File: src/rtl/switch_debouncer_if.sv
// Switch-conditioning bus between board pins and the debouncer.
// The debouncer takes the slave side; the pin/test driver takes the master side.
interface switch_debouncer_if #(
    parameter int WIDTH = 8
);
    logic [WIDTH-1:0] sw_raw;
    logic [WIDTH-1:0] sw_stable;
    logic             changed;
    logic [WIDTH-1:0] change_mask;
    logic             settled;

    modport master (
        output sw_raw,
        input  sw_stable,
        input  changed,
        input  change_mask,
        input  settled
    );

    modport slave (
        input  sw_raw,
        output sw_stable,
        output changed,
        output change_mask,
        output settled
    );
endinterface

File: src/rtl/switch_debouncer.sv
// Per-switch 2-flop synchronizer plus hold-time debounce; emits a clean vector,
// a one-cycle change strobe with flip mask, and a settled indication.
module switch_debouncer #(
    parameter int WIDTH           = 8,
    parameter int DEBOUNCE_CYCLES = 1000000,
    parameter int CNT_W           = 20
) (
    input  logic               clk,
    input  logic               reset_n,
    switch_debouncer_if.slave  sw_if
);
    localparam logic [CNT_W-1:0] CNT_LAST = CNT_W'(DEBOUNCE_CYCLES - 1);
    localparam logic [CNT_W-1:0] CNT_ONE  = CNT_W'(1);

    logic [WIDTH-1:0]            sync1_q, sync1_d;
    logic [WIDTH-1:0]            sync2_q, sync2_d;
    logic [WIDTH-1:0]            stable_q, stable_d;
    logic [WIDTH-1:0][CNT_W-1:0] cnt_q, cnt_d;
    logic                        changed_q, changed_d;
    logic [WIDTH-1:0]            change_mask_q, change_mask_d;
    logic [WIDTH-1:0]            flip_s;

    // Next-state: synchronizer shift, per-bit qualification counters, strobe/mask
    always_comb begin
        sync1_d  = sw_if.sw_raw;
        sync2_d  = sync1_q;
        stable_d = stable_q;
        cnt_d    = cnt_q;
        flip_s   = '0;
        for (int i = 0; i < WIDTH; i++) begin
            if (sync2_q[i] == stable_q[i]) begin
                // Any return to the accepted level restarts the attempt
                cnt_d[i] = '0;
            end else if (cnt_q[i] == CNT_LAST) begin
                flip_s[i]   = 1'b1;
                stable_d[i] = sync2_q[i];
                cnt_d[i]    = '0;
            end else begin
                cnt_d[i] = cnt_q[i] + CNT_ONE;
            end
        end
        changed_d     = |flip_s;
        change_mask_d = flip_s;
    end

    // State registers with synchronous active-low reset
    always_ff @(posedge clk) begin
        if (!reset_n) begin
            sync1_q       <= '0;
            sync2_q       <= '0;
            stable_q      <= '0;
            cnt_q         <= '0;
            changed_q     <= 1'b0;
            change_mask_q <= '0;
        end else begin
            sync1_q       <= sync1_d;
            sync2_q       <= sync2_d;
            stable_q      <= stable_d;
            cnt_q         <= cnt_d;
            changed_q     <= changed_d;
            change_mask_q <= change_mask_d;
        end
    end

    assign sw_if.sw_stable   = stable_q;
    assign sw_if.changed     = changed_q;
    assign sw_if.change_mask = change_mask_q;
    assign sw_if.settled     = &(~(sync2_q ^ stable_q));
endmodule

File: src/flat_wrapper.sv
// flat-port wrapper written by rule: the top's interface ports become plain ports
module switch_debouncer_flat 
#(
    parameter int WIDTH           = 8,
    parameter int DEBOUNCE_CYCLES = 1000000,
    parameter int CNT_W           = 20
)
  (clk, reset_n, sw_if_sw_raw, sw_if_sw_stable, sw_if_changed, sw_if_change_mask, sw_if_settled);
  switch_debouncer_if #(.WIDTH(WIDTH)) sw_if_i ();
  input  logic clk;
  input  logic reset_n;
  input wire logic [$bits(sw_if_i.sw_raw)-1:0] sw_if_sw_raw;
  output wire logic [$bits(sw_if_i.sw_stable)-1:0] sw_if_sw_stable;
  output wire logic [$bits(sw_if_i.changed)-1:0] sw_if_changed;
  output wire logic [$bits(sw_if_i.change_mask)-1:0] sw_if_change_mask;
  output wire logic [$bits(sw_if_i.settled)-1:0] sw_if_settled;
  assign sw_if_i.sw_raw = sw_if_sw_raw;
  assign sw_if_sw_stable = sw_if_i.sw_stable;
  assign sw_if_changed = sw_if_i.changed;
  assign sw_if_change_mask = sw_if_i.change_mask;
  assign sw_if_settled = sw_if_i.settled;
  switch_debouncer #(.WIDTH(WIDTH), .DEBOUNCE_CYCLES(DEBOUNCE_CYCLES), .CNT_W(CNT_W)) u_core (.clk(clk), .reset_n(reset_n), .sw_if(sw_if_i));
endmodule
File: config.mk
export PLATFORM = asap7
export DESIGN_NAME = switch_debouncer_flat
export DESIGN_NICKNAME = d
export VERILOG_FILES = /design/src/rtl/switch_debouncer_if.sv /design/src/rtl/switch_debouncer.sv /design/src/flat_wrapper.sv
export SDC_FILE = /design/constraint.sdc
export NUM_CORES = 1
export LEC_CHECK = 0
export BUFFER_PORTS_ARGS = -buffer_cell BUFx2_ASAP7_75t_R
export CAP_MARGIN = 10
export CORE_ASPECT_RATIO = 0.6
export CORE_MARGIN = 1
export CORE_UTILIZATION = 65
export CORNER = TC
export DETAILED_ROUTE_END_ITERATION = 7
export GPL_ROUTABILITY_DRIVEN = 0
export PLACE_DENSITY = 0.95
export SYNTH_ARGS = -nofsm -noshare
export SYNTH_HDL_FRONTEND = slang
export SYNTH_SLANG_ARGS = --single-unit
export TNS_END_PERCENT = 100
File: constraint.sdc
# times in ps, capacitances in fF
create_clock -name clk -period 580 [get_ports clk]
set_input_delay 58 -clock clk [delete_from_list [all_inputs] [get_ports clk]]
set_output_delay 58 -clock clk [all_outputs]
set_load 2 [all_outputs]
* Word-level counts from Yosys, hierarchy flattened
Cells that the tools add are included.
Widths: inputs -> output; s select.
** Storage, ports and cells
- Register bits :: 193
- Input bits :: 10
** Cells by class
- Bitwise logic cells :: 11
- Multiplexer cells :: 16
- Equal/unequal tests :: 16
- Reductions and logical operators :: 18
- Add/subtract/negate cells :: 8
** Operators with widths (number)
- $add 20x1->20 const B :: 8
- $eq 20x20->1 const B :: 8
- $reduce_or 3->1 :: 8
- $mux 1 :: 16
- $reduce_and 2->1 :: 8
- $not 1->1 :: 9
- $eq 1x1->1 :: 8
- $not 8->8 :: 1
- $reduce_and 8->1 :: 1
- $reduce_or 8->1 :: 1
- $xor 8x8->8 :: 1

* Depth between registers and ports, before layout
Gate-level depths: netlist (run 1).
- Depth after elaboration :: 4
- Mapped depth :: 8
- Gate-level depth less buffers :: 5

* Least setup slack after synthesis (run 1)
OpenSTA, ideal clock, no wires.
- Kind :: reg-to-reg
- Start point :: register u_core.cnt_q[0] (netlist name)
- End point :: register u_core.cnt_q[16] (netlist name)
- Library setup time :: 17.4 ps
- Arrival :: 314.5 ps
- Cell stages (with the launch flop) :: 7
- Buffers on the path :: 1
- Setup slack :: 248.2 ps
- Period minus slack after synthesis :: 331.8 ps
- Cells stage by stage :: DFFHQNx1 OR5x1 BUFx2 OR5x1 OR5x1 XOR2x2 AND2x2
** On the way
- Word-level cells in the longest chain between the ends :: 2
** Ends and longest elaborated chain
- start: declaration :: line switch_debouncer.sv:18 : logic [WIDTH-1:0][CNT_W-1:0] cnt_q, cnt_d;
- start signal: assignment :: line switch_debouncer.sv:59 : cnt_q <= cnt_d;
- branches (longest 2 deep; another with $add 20x1->20)
Parallel ways; which one is timed is not known.
A chain may end at the register's enable or synchronous reset.

* Final worst setup path (run 1)
- Start point :: register u_core.sync2_q[4]
- End point :: output sw_if_settled
** On the way
- Word-level cells in the longest chain between the ends :: 3
** Ends and longest elaborated chain
- start: declaration :: line switch_debouncer.sv:16 : logic [WIDTH-1:0] sync2_q, sync2_d;
- start signal: assignment :: line switch_debouncer.sv:57 : sync2_q <= sync2_d;
- $xor 8x8->8 :: line switch_debouncer.sv:68 : assign sw_if.settled = &(~(sync2_q ^ stable_q));
- $not 8->8 :: line switch_debouncer.sv:68
- $reduce_and 8->1 :: line switch_debouncer.sv:68
- end: declaration :: line flat_wrapper.sv:16 : output wire logic [$bits(sw_if_i.settled)-1:0] sw_if_settled;
No other way between the ends.

==> results of run 1 <==
[layer usage]
metal	vias to the layer above	part of all wire [%]
M7	-	0
M6	0	0
M5	0	1.8
M4	52	8.6
M3	422	47
M2	4064	42
M1	3028	-
[synth_stat cells (all sizes together)]
cell type,count
AOI21,1
AND5,12
NAND3,1
AND4,25
OR5,23
XOR2,34
AO21,1
OR4,35
NOR2,21
NAND2,90
OR2,30
XNOR2,13
INV,60
AND2,66
NOR3,3
OA31,1
OAI21,39
OA211,13
AO33,2
OR3,55
AND3,114
BUF,27
DFFHQN,193
[registers in the layout, summed over array words and instances (netlist names)]
register                  count
u_core.sw_if.change_mask      8
u_core.sync1_q                8
u_core.cnt_q                160
u_core.sw_if.changed          1
u_core.sync2_q                8
u_core.sw_if.sw_stable        8
[logic make-up (layout without fill, tap and decap cells)]
family / Yosys count / in the layout
flops: 193 / 193
xor+xnor: 47 / 47
buf+inv: 87 / 127
compound gates: 57 / 57
simple gates: 475 / 475
[metrics by stage]
stage	util, %	hold slack (ps)	area [sq um]	total power [mW]	setup slack [ps]
2_1_floorplan	-	60.3	119	0.421	248
3_3_place_gp	67.7	61.0	121	0.423	231
3_5_place_dp	67.7	61.3	121	0.423	224
4_1_cts	71.4	4.10	128	0.719	211
5_1_grt	71.4	1.23	128	0.731	200
6_report	71.4	4.86	128	0.718	213
[power groups by stage]
stage	logic [mW]	registers (mW)	clock network, mW
finish	0.0124	0.396	0.309
global route	0.0130	0.396	0.322
CTS	0.0124	0.397	0.310
detailed placement	0.0114	0.411	0
global placement	0.0113	0.411	0
floorplan	0.00965	0.411	0
[worst max-delay path by stage]
stage                         to  cells past startpoint  slack [ps]                      start
2_1_floorplan   u_core.cnt_q[16]                      6         248            u_core.cnt_q[0]
3_3_place_gp    u_core.cnt_q[96]                      5         231           u_core.cnt_q[80]
3_5_place_dp   u_core.cnt_q[158]                      5         224          u_core.cnt_q[140]
4_1_cts            sw_if_settled                      5         211  u_core.sw_if.sw_stable[6]
5_1_grt            sw_if_settled                      5         200          u_core.sync2_q[4]
6_report           sw_if_settled                      5         213          u_core.sync2_q[4]
[critical path: stages (launching register included)]
cell	delay [ps]
DFFHQNx1	65
XOR2x2	37
OR4x1	38
OR5x1	47
INVx1	12
BUFx2	22
[area by class of cell]
class	count	area, sq um	share of cell area (%)
Clock buffer	20	3.81	2.98
Clock inverter	12	2.23	1.75
Inverter	60	2.62	2.05
Multi-Input combinational cell	579	58.1	45.5
Sequential cell	193	56.3	44.0
Tap cell	76	2.22	1.73
Timing Repair Buffer	35	2.55	2.00
==> results.txt, run 1 <==
GR Util M4 = 2.61%
Worst Tran Pin Value = 164 ps
Total Routing Usage GR = 9.58%
fillcell total = 751
Seq/Total Area, Yosys = 47.3%
Max Fclk = 2.72 GHz
M4 wire length = 159 microns
DR vias = 7566
syn avg cell area = 0.139 sq um
reg-to-reg setup timing slack = 218 ps
M3 Wirelength = 875 microns
CTS buffer count = 17
Post-Syn Instances = 859
startpoint types = flip-flop
WP data required = 522 ps
CTS max path bufs = 2
commonest non-fill, non-tap cell in the layout = DFFHQNx1
M2 WL = 787 microns
Hold/Removal Path Class = input port to flip-flop
Final Hold Viols = 0
die width = 19.5 microns
pin count of the biggest net entering global routing = 44
vias in the first global route = 6726
Final Slew Violations = 0
share of cells above drive strength 1 = 25.1%
Seq pwr share = 55.2%
simple-gate share of the synthesized area = 36.7%
compound-gate portion of the synthesized area = 5.69%
Worst Hold Path Cells = 3
number of placed cells counting well taps = 935
LEAKAGE = 116 nW
Die ar. = 243 sq um
Register-to-Register Path Depth = 5
routing usage on M3 = 18.5%
fin crit period = 367 ps
Worst Hold End = u_core.sync1_q[0]
ranking of synthesized cells by area = DFFHQNx1 47%, AND3x1 8.3%, NAND2x1 6.6%
Hold Buf Count CTS = 8
first-pass GRT wire length = 3.10 mm
peak supply drop = 2.53 mV
final period utilization = 63.3%
Comb power frac = 1.7%
RSZ-0062 raised after global routing = false
fin cells = 975
outcome = finished, final reports clean
critical path peak fanout = 3
remaining antenna violation count = 0
drt first pass iters = 4
CTS Sinks = 193
Cell variety after synth = 27
input/output buffers = 27
most frequent cells in the layout = 193 x DFFHQNx1, 113 x AND3x1, 90 x NAND2x1
Most Crowded Layer GR = M2
clock share of power = 43.1%
Critical R2R Capture = u_core.cnt_q[34]
Worst slew margin = 48.7%
Final nets = 896
Initial Util = 66.5%
Final Skew = 6.67 ps
M2 usage = 23.7%
clock slew at reported path FFs = 22 ps
count of final setup violators = 0
reg2reg start = u_core.cnt_q[20]
#FFs+latches synth = 193
routed wire length = 1.86 mm
Antenna Diode Count = 0
average wire per standard cell = 1.90 microns
cts repair resizes = 0
Fin Setup TNS = 0 ps
CP Capture Type = output pin
row cnt = 38
Pint = 0.549 mW
XOR/XNOR share of the synthesized area = 6.34%
NetSw = 0.168 mW
syn nets = 869
adder-cell share of the synthesized area = 0%
1st-iter DRT viols = 289
hpwl dp = 1.28 mm
# DRC = 0
Synth area leader = DFFHQNx1
crit path DAT = 309 ps
total congestion overflow = 0
Synthesis Warnings = 1
area share of the largest cell type after synthesis = 47.3%
largest family of logic cells by synthesized area = simple AND/OR/NAND/NOR gates
CTS root buf = BUFx4
die height = 12.5 microns
Area Growth Syn to Fin = 7.34%
Setup Fix Bufs, Post-CTS = 0
io pins = 28
fraction of power spent switching nets = 23.5%
PwrDens = 5620 nW/um^2
Clock Latency Late Sink = 88 ps
Mapped Area = 119 sq um
worst hold start = sw_if_sw_raw[0]
CTS H-tree lvls = 4
Crit Path Class = flip-flop to output pin
CTS tree = built
core footprint = 179 sq um
vias per cell = 7.76
number of max-cap violations = 0
No activity file was read; power rests on OpenSTA's default activity.
==> run 2: changes to the inputs <==
CORE_UTILIZATION = 56   (was 65)
PLACE_DENSITY = 0.89   (was 0.95)
clock period = 310 ps   (was 580 ps; I/O delays follow)
==> results.txt, run 2 (synthesis results as in run 1) <==
outcome = finished, violations left (was finished, final reports clean)
violated checks = negative setup slack
crit path DAT = 295 ps (was 309 ps)
PnR worst setup slack = -16.0 ps (was 213 ps)
PwrDens = 10300 nW/um^2 (was 5620 nW/um^2)
Register-to-Register Path Depth = 6 (was 5)
post-placement setup slack = 8.89 ps (was 224 ps)
max FFs per register = 160 (unchanged)
1st-iter DRT viols = 208 (was 289)
Reg with most FFs = u_core.cnt_q (unchanged)
CTS max path bufs = 2 (unchanged)
RSZ-0062 raised after global routing = true (was false)
pin count of the biggest net entering global routing = 21 (was 44)
Total Routing Usage GR = 8.51% (was 9.58%)
fin crit period = 326 ps
Final nets = 992 (was 896)
most frequent cells in the layout = 193 x DFFHQNx1, 113 x AND3x1, 90 x NAND2x1 (unchanged)
# DRC = 0 (unchanged)
die height = 13.3 microns (was 12.5 microns)
drt first pass iters = 4 (unchanged)
Area Growth Syn to Fin = 14.3% (was 7.34%)
vias in the first global route = 7106 (was 6726)
M2 WL = 839 microns (was 787 microns)
Max Fclk = 3.07 GHz
startpoint types = flip-flop (unchanged)
average wire per standard cell = 1.75 microns (was 1.90 microns)
Final Slew Violations = 0 (unchanged)
routed wire length = 1.88 mm (was 1.86 mm)
critical path peak fanout = 5 (was 3)
Worst Hold Path Cells = 3 (unchanged)
CTS root buf = BUFx4 (unchanged)
clock slew at reported path FFs = 18 ps (was 22 ps)
Hold Slack = 12.6 ps (was 4.86 ps)
first-pass GRT wire length = 3.17 mm (was 3.10 mm)
number of max-cap violations = 0 (unchanged)
Worst slew margin = 61.2% (was 48.7%)
io pins = 28 (unchanged)
hpwl dp = 1.36 mm (was 1.28 mm)
CP Capture Type = output pin (unchanged)
Worst Tran Pin Value = 124 ps (was 164 ps)
peak supply drop = 5.55 mV (was 2.53 mV)
final period utilization = 105%
CTS H-tree lvls = 4 (unchanged)
Die ar. = 277 sq um (was 243 sq um)
Final Skew = 5.99 ps (was 6.67 ps)
Antenna Diode Count = 0 (unchanged)
commonest non-fill, non-tap cell in the layout = DFFHQNx1 (unchanged)
DR vias = 7888 (was 7566)
M3 Wirelength = 846 microns (was 875 microns)
Hold/Removal Path Class = input port to flip-flop (unchanged)
count of final setup violators = 1 (was 0)
Clock Latency Late Sink = 85 ps (was 88 ps)
total power = 1.41 mW (was 0.718 mW)
row cnt = 41 (was 38)
Final Hold Viols = 0 (unchanged)
share of cells above drive strength 1 = 32.4% (was 25.1%)
vias per cell = 7.33 (was 7.76)
reg2reg start = u_core.cnt_q[104] (was u_core.cnt_q[20])
fillcell total = 938 (was 751)
CTS Sinks = 193 (unchanged)
crit path launch = u_core.sw_if.sw_stable[6] (was u_core.sync2_q[4])
LEAKAGE = 135 nW (was 116 nW)
CTS tree = built (unchanged)
M4 wire length = 165 microns (was 159 microns)
worst hold start = reset_n (was sw_if_sw_raw[0])
input/output buffers = 27 (unchanged)
WP data required = 279 ps (was 522 ps)
die width = 20.8 microns (was 19.5 microns)
CTS buffer count = 17 (unchanged)
total congestion overflow = 0 (unchanged)
Initial Util = 57.2% (was 66.5%)
Crit Path Class = flip-flop to output pin (unchanged)
remaining antenna violation count = 0 (unchanged)
core footprint = 208 sq um (was 179 sq um)
run 2: what timing repair did:
item / CTS / global route
endpoints found under the setup margin: 1 / 6
gates resized for setup: 1 / 1
setup buffers: 6 / 2
hold endpoints to repair: 12 / 0
hold buffers: 25 / 0
pin swaps: 3 / 3
cloned: 0 / 0
run 2: per-layer routing:
layer	up-vias	track usage (%)	part of all wire [%]
M7	-	0	0
M6	0	0	0
M5	0	1.99	1.7
M4	42	2.38	8.8
M3	416	15.3	45
M2	4210	22.2	45
M1	3220	-	-
run 2: final timing paths:
kind | slack [ps] | to
min reg2reg | 55 | u_core.sync2_q[0]
min | 13 | u_core.cnt_q[25]
max reg2reg | 8 | u_core.cnt_q[117]
max | -16 | sw_if_settled
run 2: cell type report:
type	count	area [sq um]	area share, %
multi-input cells	579	58.1	42.7
flip-flops and latches	193	56.3	41.3
repair buffers	131	10.9	8.00
clock buffers	23	5.07	3.73
inverters	60	2.62	1.93
well taps	82	2.39	1.76
clock inverters	8	0.729	0.536
run 2: per-stage QoR:
step | setup TNS, ps | cells | area (sq um) | utilization (%)
6_report | -16.0 | 1076 | 136 | 65.4
5_1_grt | -26.9 | 1076 | 136 | 65.4
4_1_cts | -18.2 | 1074 | 136 | 65.3
3_5_place_dp | 0 | 1012 | 128 | 61.4
3_3_place_gp | 0 | 1012 | 128 | 61.4
2_1_floorplan | -90.9 | 859 | 119 | -
run 2: where the power goes:
group | total (mW) | internal [mW] | switching (mW)
combinational | 0.0320 | 0.0169 | 0.0150
sequential | 0.742 | 0.740 | 0.00191
clock | 0.631 | 0.358 | 0.273
total | 1.41 | 1.11 | 0.290
run 2: worst max-delay path: stages, from the launching register on:
cell      delay [ps]
DFFHQNx1          59
XOR2x2            41
OR4x1             35
OR5x1             45
INVx1             11
BUFx3             19
==> run 3: changes to the inputs <==
--- a/config.mk
+++ b/config.mk
@@ -12,6 +12,8 @@
 export CORE_UTILIZATION = 56
 export CORNER = TC
+export CTS_BUF_LIST = BUFx8_ASAP7_75t_R BUFx16f_ASAP7_75t_R
 export DETAILED_ROUTE_END_ITERATION = 7
 export GPL_ROUTABILITY_DRIVEN = 0
+export MAX_ROUTING_LAYER = M5
 export PLACE_DENSITY = 0.89
 export SYNTH_ARGS = -nofsm -noshare
==> constraint.sdc (replaced) <==
# times in ps, capacitances in fF
create_clock -name clk -period 310 [get_ports clk]
set_input_delay 93 -clock clk [delete_from_list [all_inputs] [get_ports clk]]
set_output_delay 93 -clock clk [all_outputs]
set_load 2 [all_outputs]
==> results.txt, run 3 (synthesis results as in run 1) <==
post-placement setup slack = -7.37 ps (was 8.89 ps)
Worst Hold Path Cells = 2 (was 3)
commonest non-fill, non-tap cell in the layout = DFFHQNx1 (unchanged)
routed wire length = 2.02 mm (was 1.88 mm)
# DRC = 0 (unchanged)
fraction of power spent switching nets = 20.5% (was 20.7%)
fillcell total = 953 (was 938)
Register-to-Register Path Depth = 5 (was 6)
total power = 1.56 mW (was 1.41 mW)
outcome = finished, violations left (unchanged)
Worst Hold End = u_core.sync1_q[4] (was u_core.cnt_q[25])
Pint = 1.24 mW (was 1.11 mW)
fin area = 137 sq um (was 136 sq um)
hpwl dp = 1.44 mm (was 1.36 mm)
CTS max path bufs = 2 (unchanged)
Crit Path Class = flip-flop to output pin (unchanged)
fin crit period = 368 ps (was 326 ps)
M2 usage = 24.0% (was 22.2%)
crit path DAT = 275 ps (was 295 ps)
peak supply drop = 5.20 mV (was 5.55 mV)
Worst Tran Pin Value = 80.1 ps (was 124 ps)
fin util = 65.8% (was 65.4%)
Final Skew = 6.99 ps (was 5.99 ps)
Comb power frac = 1.8% (was 2.3%)
input/output buffers = 27 (unchanged)
sequential standard cell area = 56.3 sq um (unchanged)
final period utilization = 119% (was 105%)
reg-to-reg setup timing slack = 7 ps (was 8 ps)
worst hold start = sw_if_sw_raw[4] (was reset_n)
remaining antenna violation count = 0 (unchanged)
PnR worst setup slack = -58.5 ps (was -16.0 ps)
routing usage on M3 = 16.3% (was 15.3%)
dpl cell area = 128 sq um (about the same)
drt first pass iters = 4 (unchanged)
vias per cell = 7.49 (was 7.33)
RSZ-0062 raised after global routing = true (unchanged)
number of placed cells counting well taps = 1020 (was 1012)
clock slew at reported path FFs = 15 ps (was 18 ps)
pin count of the biggest net entering global routing = 21 (unchanged)
NetSw = 0.320 mW (was 0.290 mW)
Clock Latency Late Sink = 80 ps (was 85 ps)
Worst slew margin = 75.0% (was 61.2%)
Total Routing Usage GR = 11.8% (was 8.51%)
violated checks = negative setup slack (unchanged)
first-pass GRT wire length = 3.32 mm (was 3.17 mm)
most frequent cells in the layout = 193 x DFFHQNx1, 112 x AND3x1, 90 x NAND2x1 (was 193 x DFFHQNx1, 113 x AND3x1, 90 x NAND2x1)
Initial Util = 57.2% (unchanged)
average wire per standard cell = 1.90 microns (was 1.75 microns)
CTS buffer count = 17 (unchanged)
Most Crowded Layer GR = M2 (unchanged)
Reg with most FFs = u_core.cnt_q (unchanged)
fin cells = 1061 (was 1076)
reg2reg start = u_core.cnt_q[63] (was u_core.cnt_q[104])
multi-input logic area = 58.2 sq um (was 58.1 sq um)
total congestion overflow = 0 (unchanged)
CTS root buf = BUFx8 (was BUFx4)
vias in the first global route = 7158 (was 7106)
die width = 20.8 microns (unchanged)
startpoint types = flip-flop (unchanged)
CP Capture Type = output pin (unchanged)
Final nets = 977 (was 992)
LEAKAGE = 138 nW (was 135 nW)
critical path peak fanout = 2 (was 5)
die height = 13.3 microns (unchanged)
CTS H-tree lvls = 4 (unchanged)
count of final setup violators = 1 (unchanged)
CTS Sinks = 193 (unchanged)
Area Growth Syn to Fin = 15.0% (was 14.3%)
Hold Slack = 32.0 ps (was 12.6 ps)
PwrDens = 11400 nW/um^2 (was 10300 nW/um^2)
clock share of power = 50.4% (was 44.9%)
Critical R2R Capture = u_core.cnt_q[77] (was u_core.cnt_q[117])
1st-iter DRT viols = 178 (was 208)
GR Util M4 = 2.50% (was 2.38%)
row cnt = 41 (unchanged)
max FFs per register = 160 (unchanged)
Max Fclk = 2.71 GHz (was 3.07 GHz)
CTS tree = built (unchanged)
number of max-cap violations = 0 (unchanged)
DR vias = 7948 (was 7888)
Antenna Diode Count = 0 (unchanged)
Fin Setup TNS = -58.5 ps (was -16.0 ps)
core footprint = 208 sq um (unchanged)
Seq pwr share = 47.8% (was 52.8%)
Final Hold Viols = 0 (unchanged)
WP data required = 217 ps (was 279 ps)
Die ar. = 277 sq um (unchanged)
io pins = 28 (unchanged)
Final Slew Violations = 0 (unchanged)
share of cells above drive strength 1 = 31.5% (was 32.4%)
Hold/Removal Path Class = input port to flip-flop (unchanged)
## run 3: cell types whose count changed in the layout (fill, tap and decap cells not counted), moves of 3 or more
| cell | delta |
|---|---|
| BUFx24 | -3 |
| BUFx16f | +20 |
| BUFx2 | -26 |
| BUFx10 | -17 |
| BUFx8 | +3 |
| BUFx3 | +11 |
## run 3: final cells by class
class | count | share of cell area [%]
clock buffer | 23 | 5.07
clock inverter | 8 | 0.500
inverter | 60 | 1.92
multi-input combinational | 579 | 42.5
sequential | 193 | 41.1
tap | 82 | 1.75
timing repair buffer | 116 | 7.22
## run 3: worst max-delay path: stages (launching register included)
cell	delay (ps)
DFFHQNx1	57
XOR2x2	33
OR4x1	35
OR5x1	41
INVx1	11
BUFx3	19
## run 3: power by group through the flow
stage	combinational [mW]	clock, mW	sequential, mW
final	0.0282	0.788	0.746
after detailed placement	0.0267	0	0.769
after global routing	0.0297	0.816	0.745
after CTS	0.0277	0.792	0.747
after global placement	0.0264	0	0.768
after floorplan	0.0180	0	0.769
## run 3: timing repair
item | CTS | global route
setup buffers | 4 | 6
endpoints found under the setup margin | 2 | 21
pin swaps | 6 | 11
gates cloned | 0 | 0
hold buffers | 0 | 0
gates resized for setup | 1 | 2
## run 3: how the worst max path moves through the flow
stage / to / cells past startpoint / startpoint / slack, ps
6_report: sw_if_settled / 5 / u_core.sync2_q[4] / -58
5_1_grt: sw_if_settled / 5 / u_core.sync2_q[4] / -67
4_1_cts: sw_if_settled / 5 / u_core.sync2_q[4] / -63
3_5_place_dp: u_core.cnt_q[77] / 5 / u_core.cnt_q[63] / -7
3_3_place_gp: u_core.cnt_q[77] / 5 / u_core.cnt_q[63] / -1
2_1_floorplan: u_core.cnt_q[99] / 6 / u_core.cnt_q[80] / -17
## run 3: per-layer routing
| layer | up-vias | routed length (microns) |
|---|---|---|
| M1 | 3191 | - |
| M2 | 4314 | 890 |
| M3 | 405 | 922 |
| M4 | 38 | 181 |
| M5 | 0 | 26 |
| M6 | 0 | 0 |
| M7 | - | 0 |
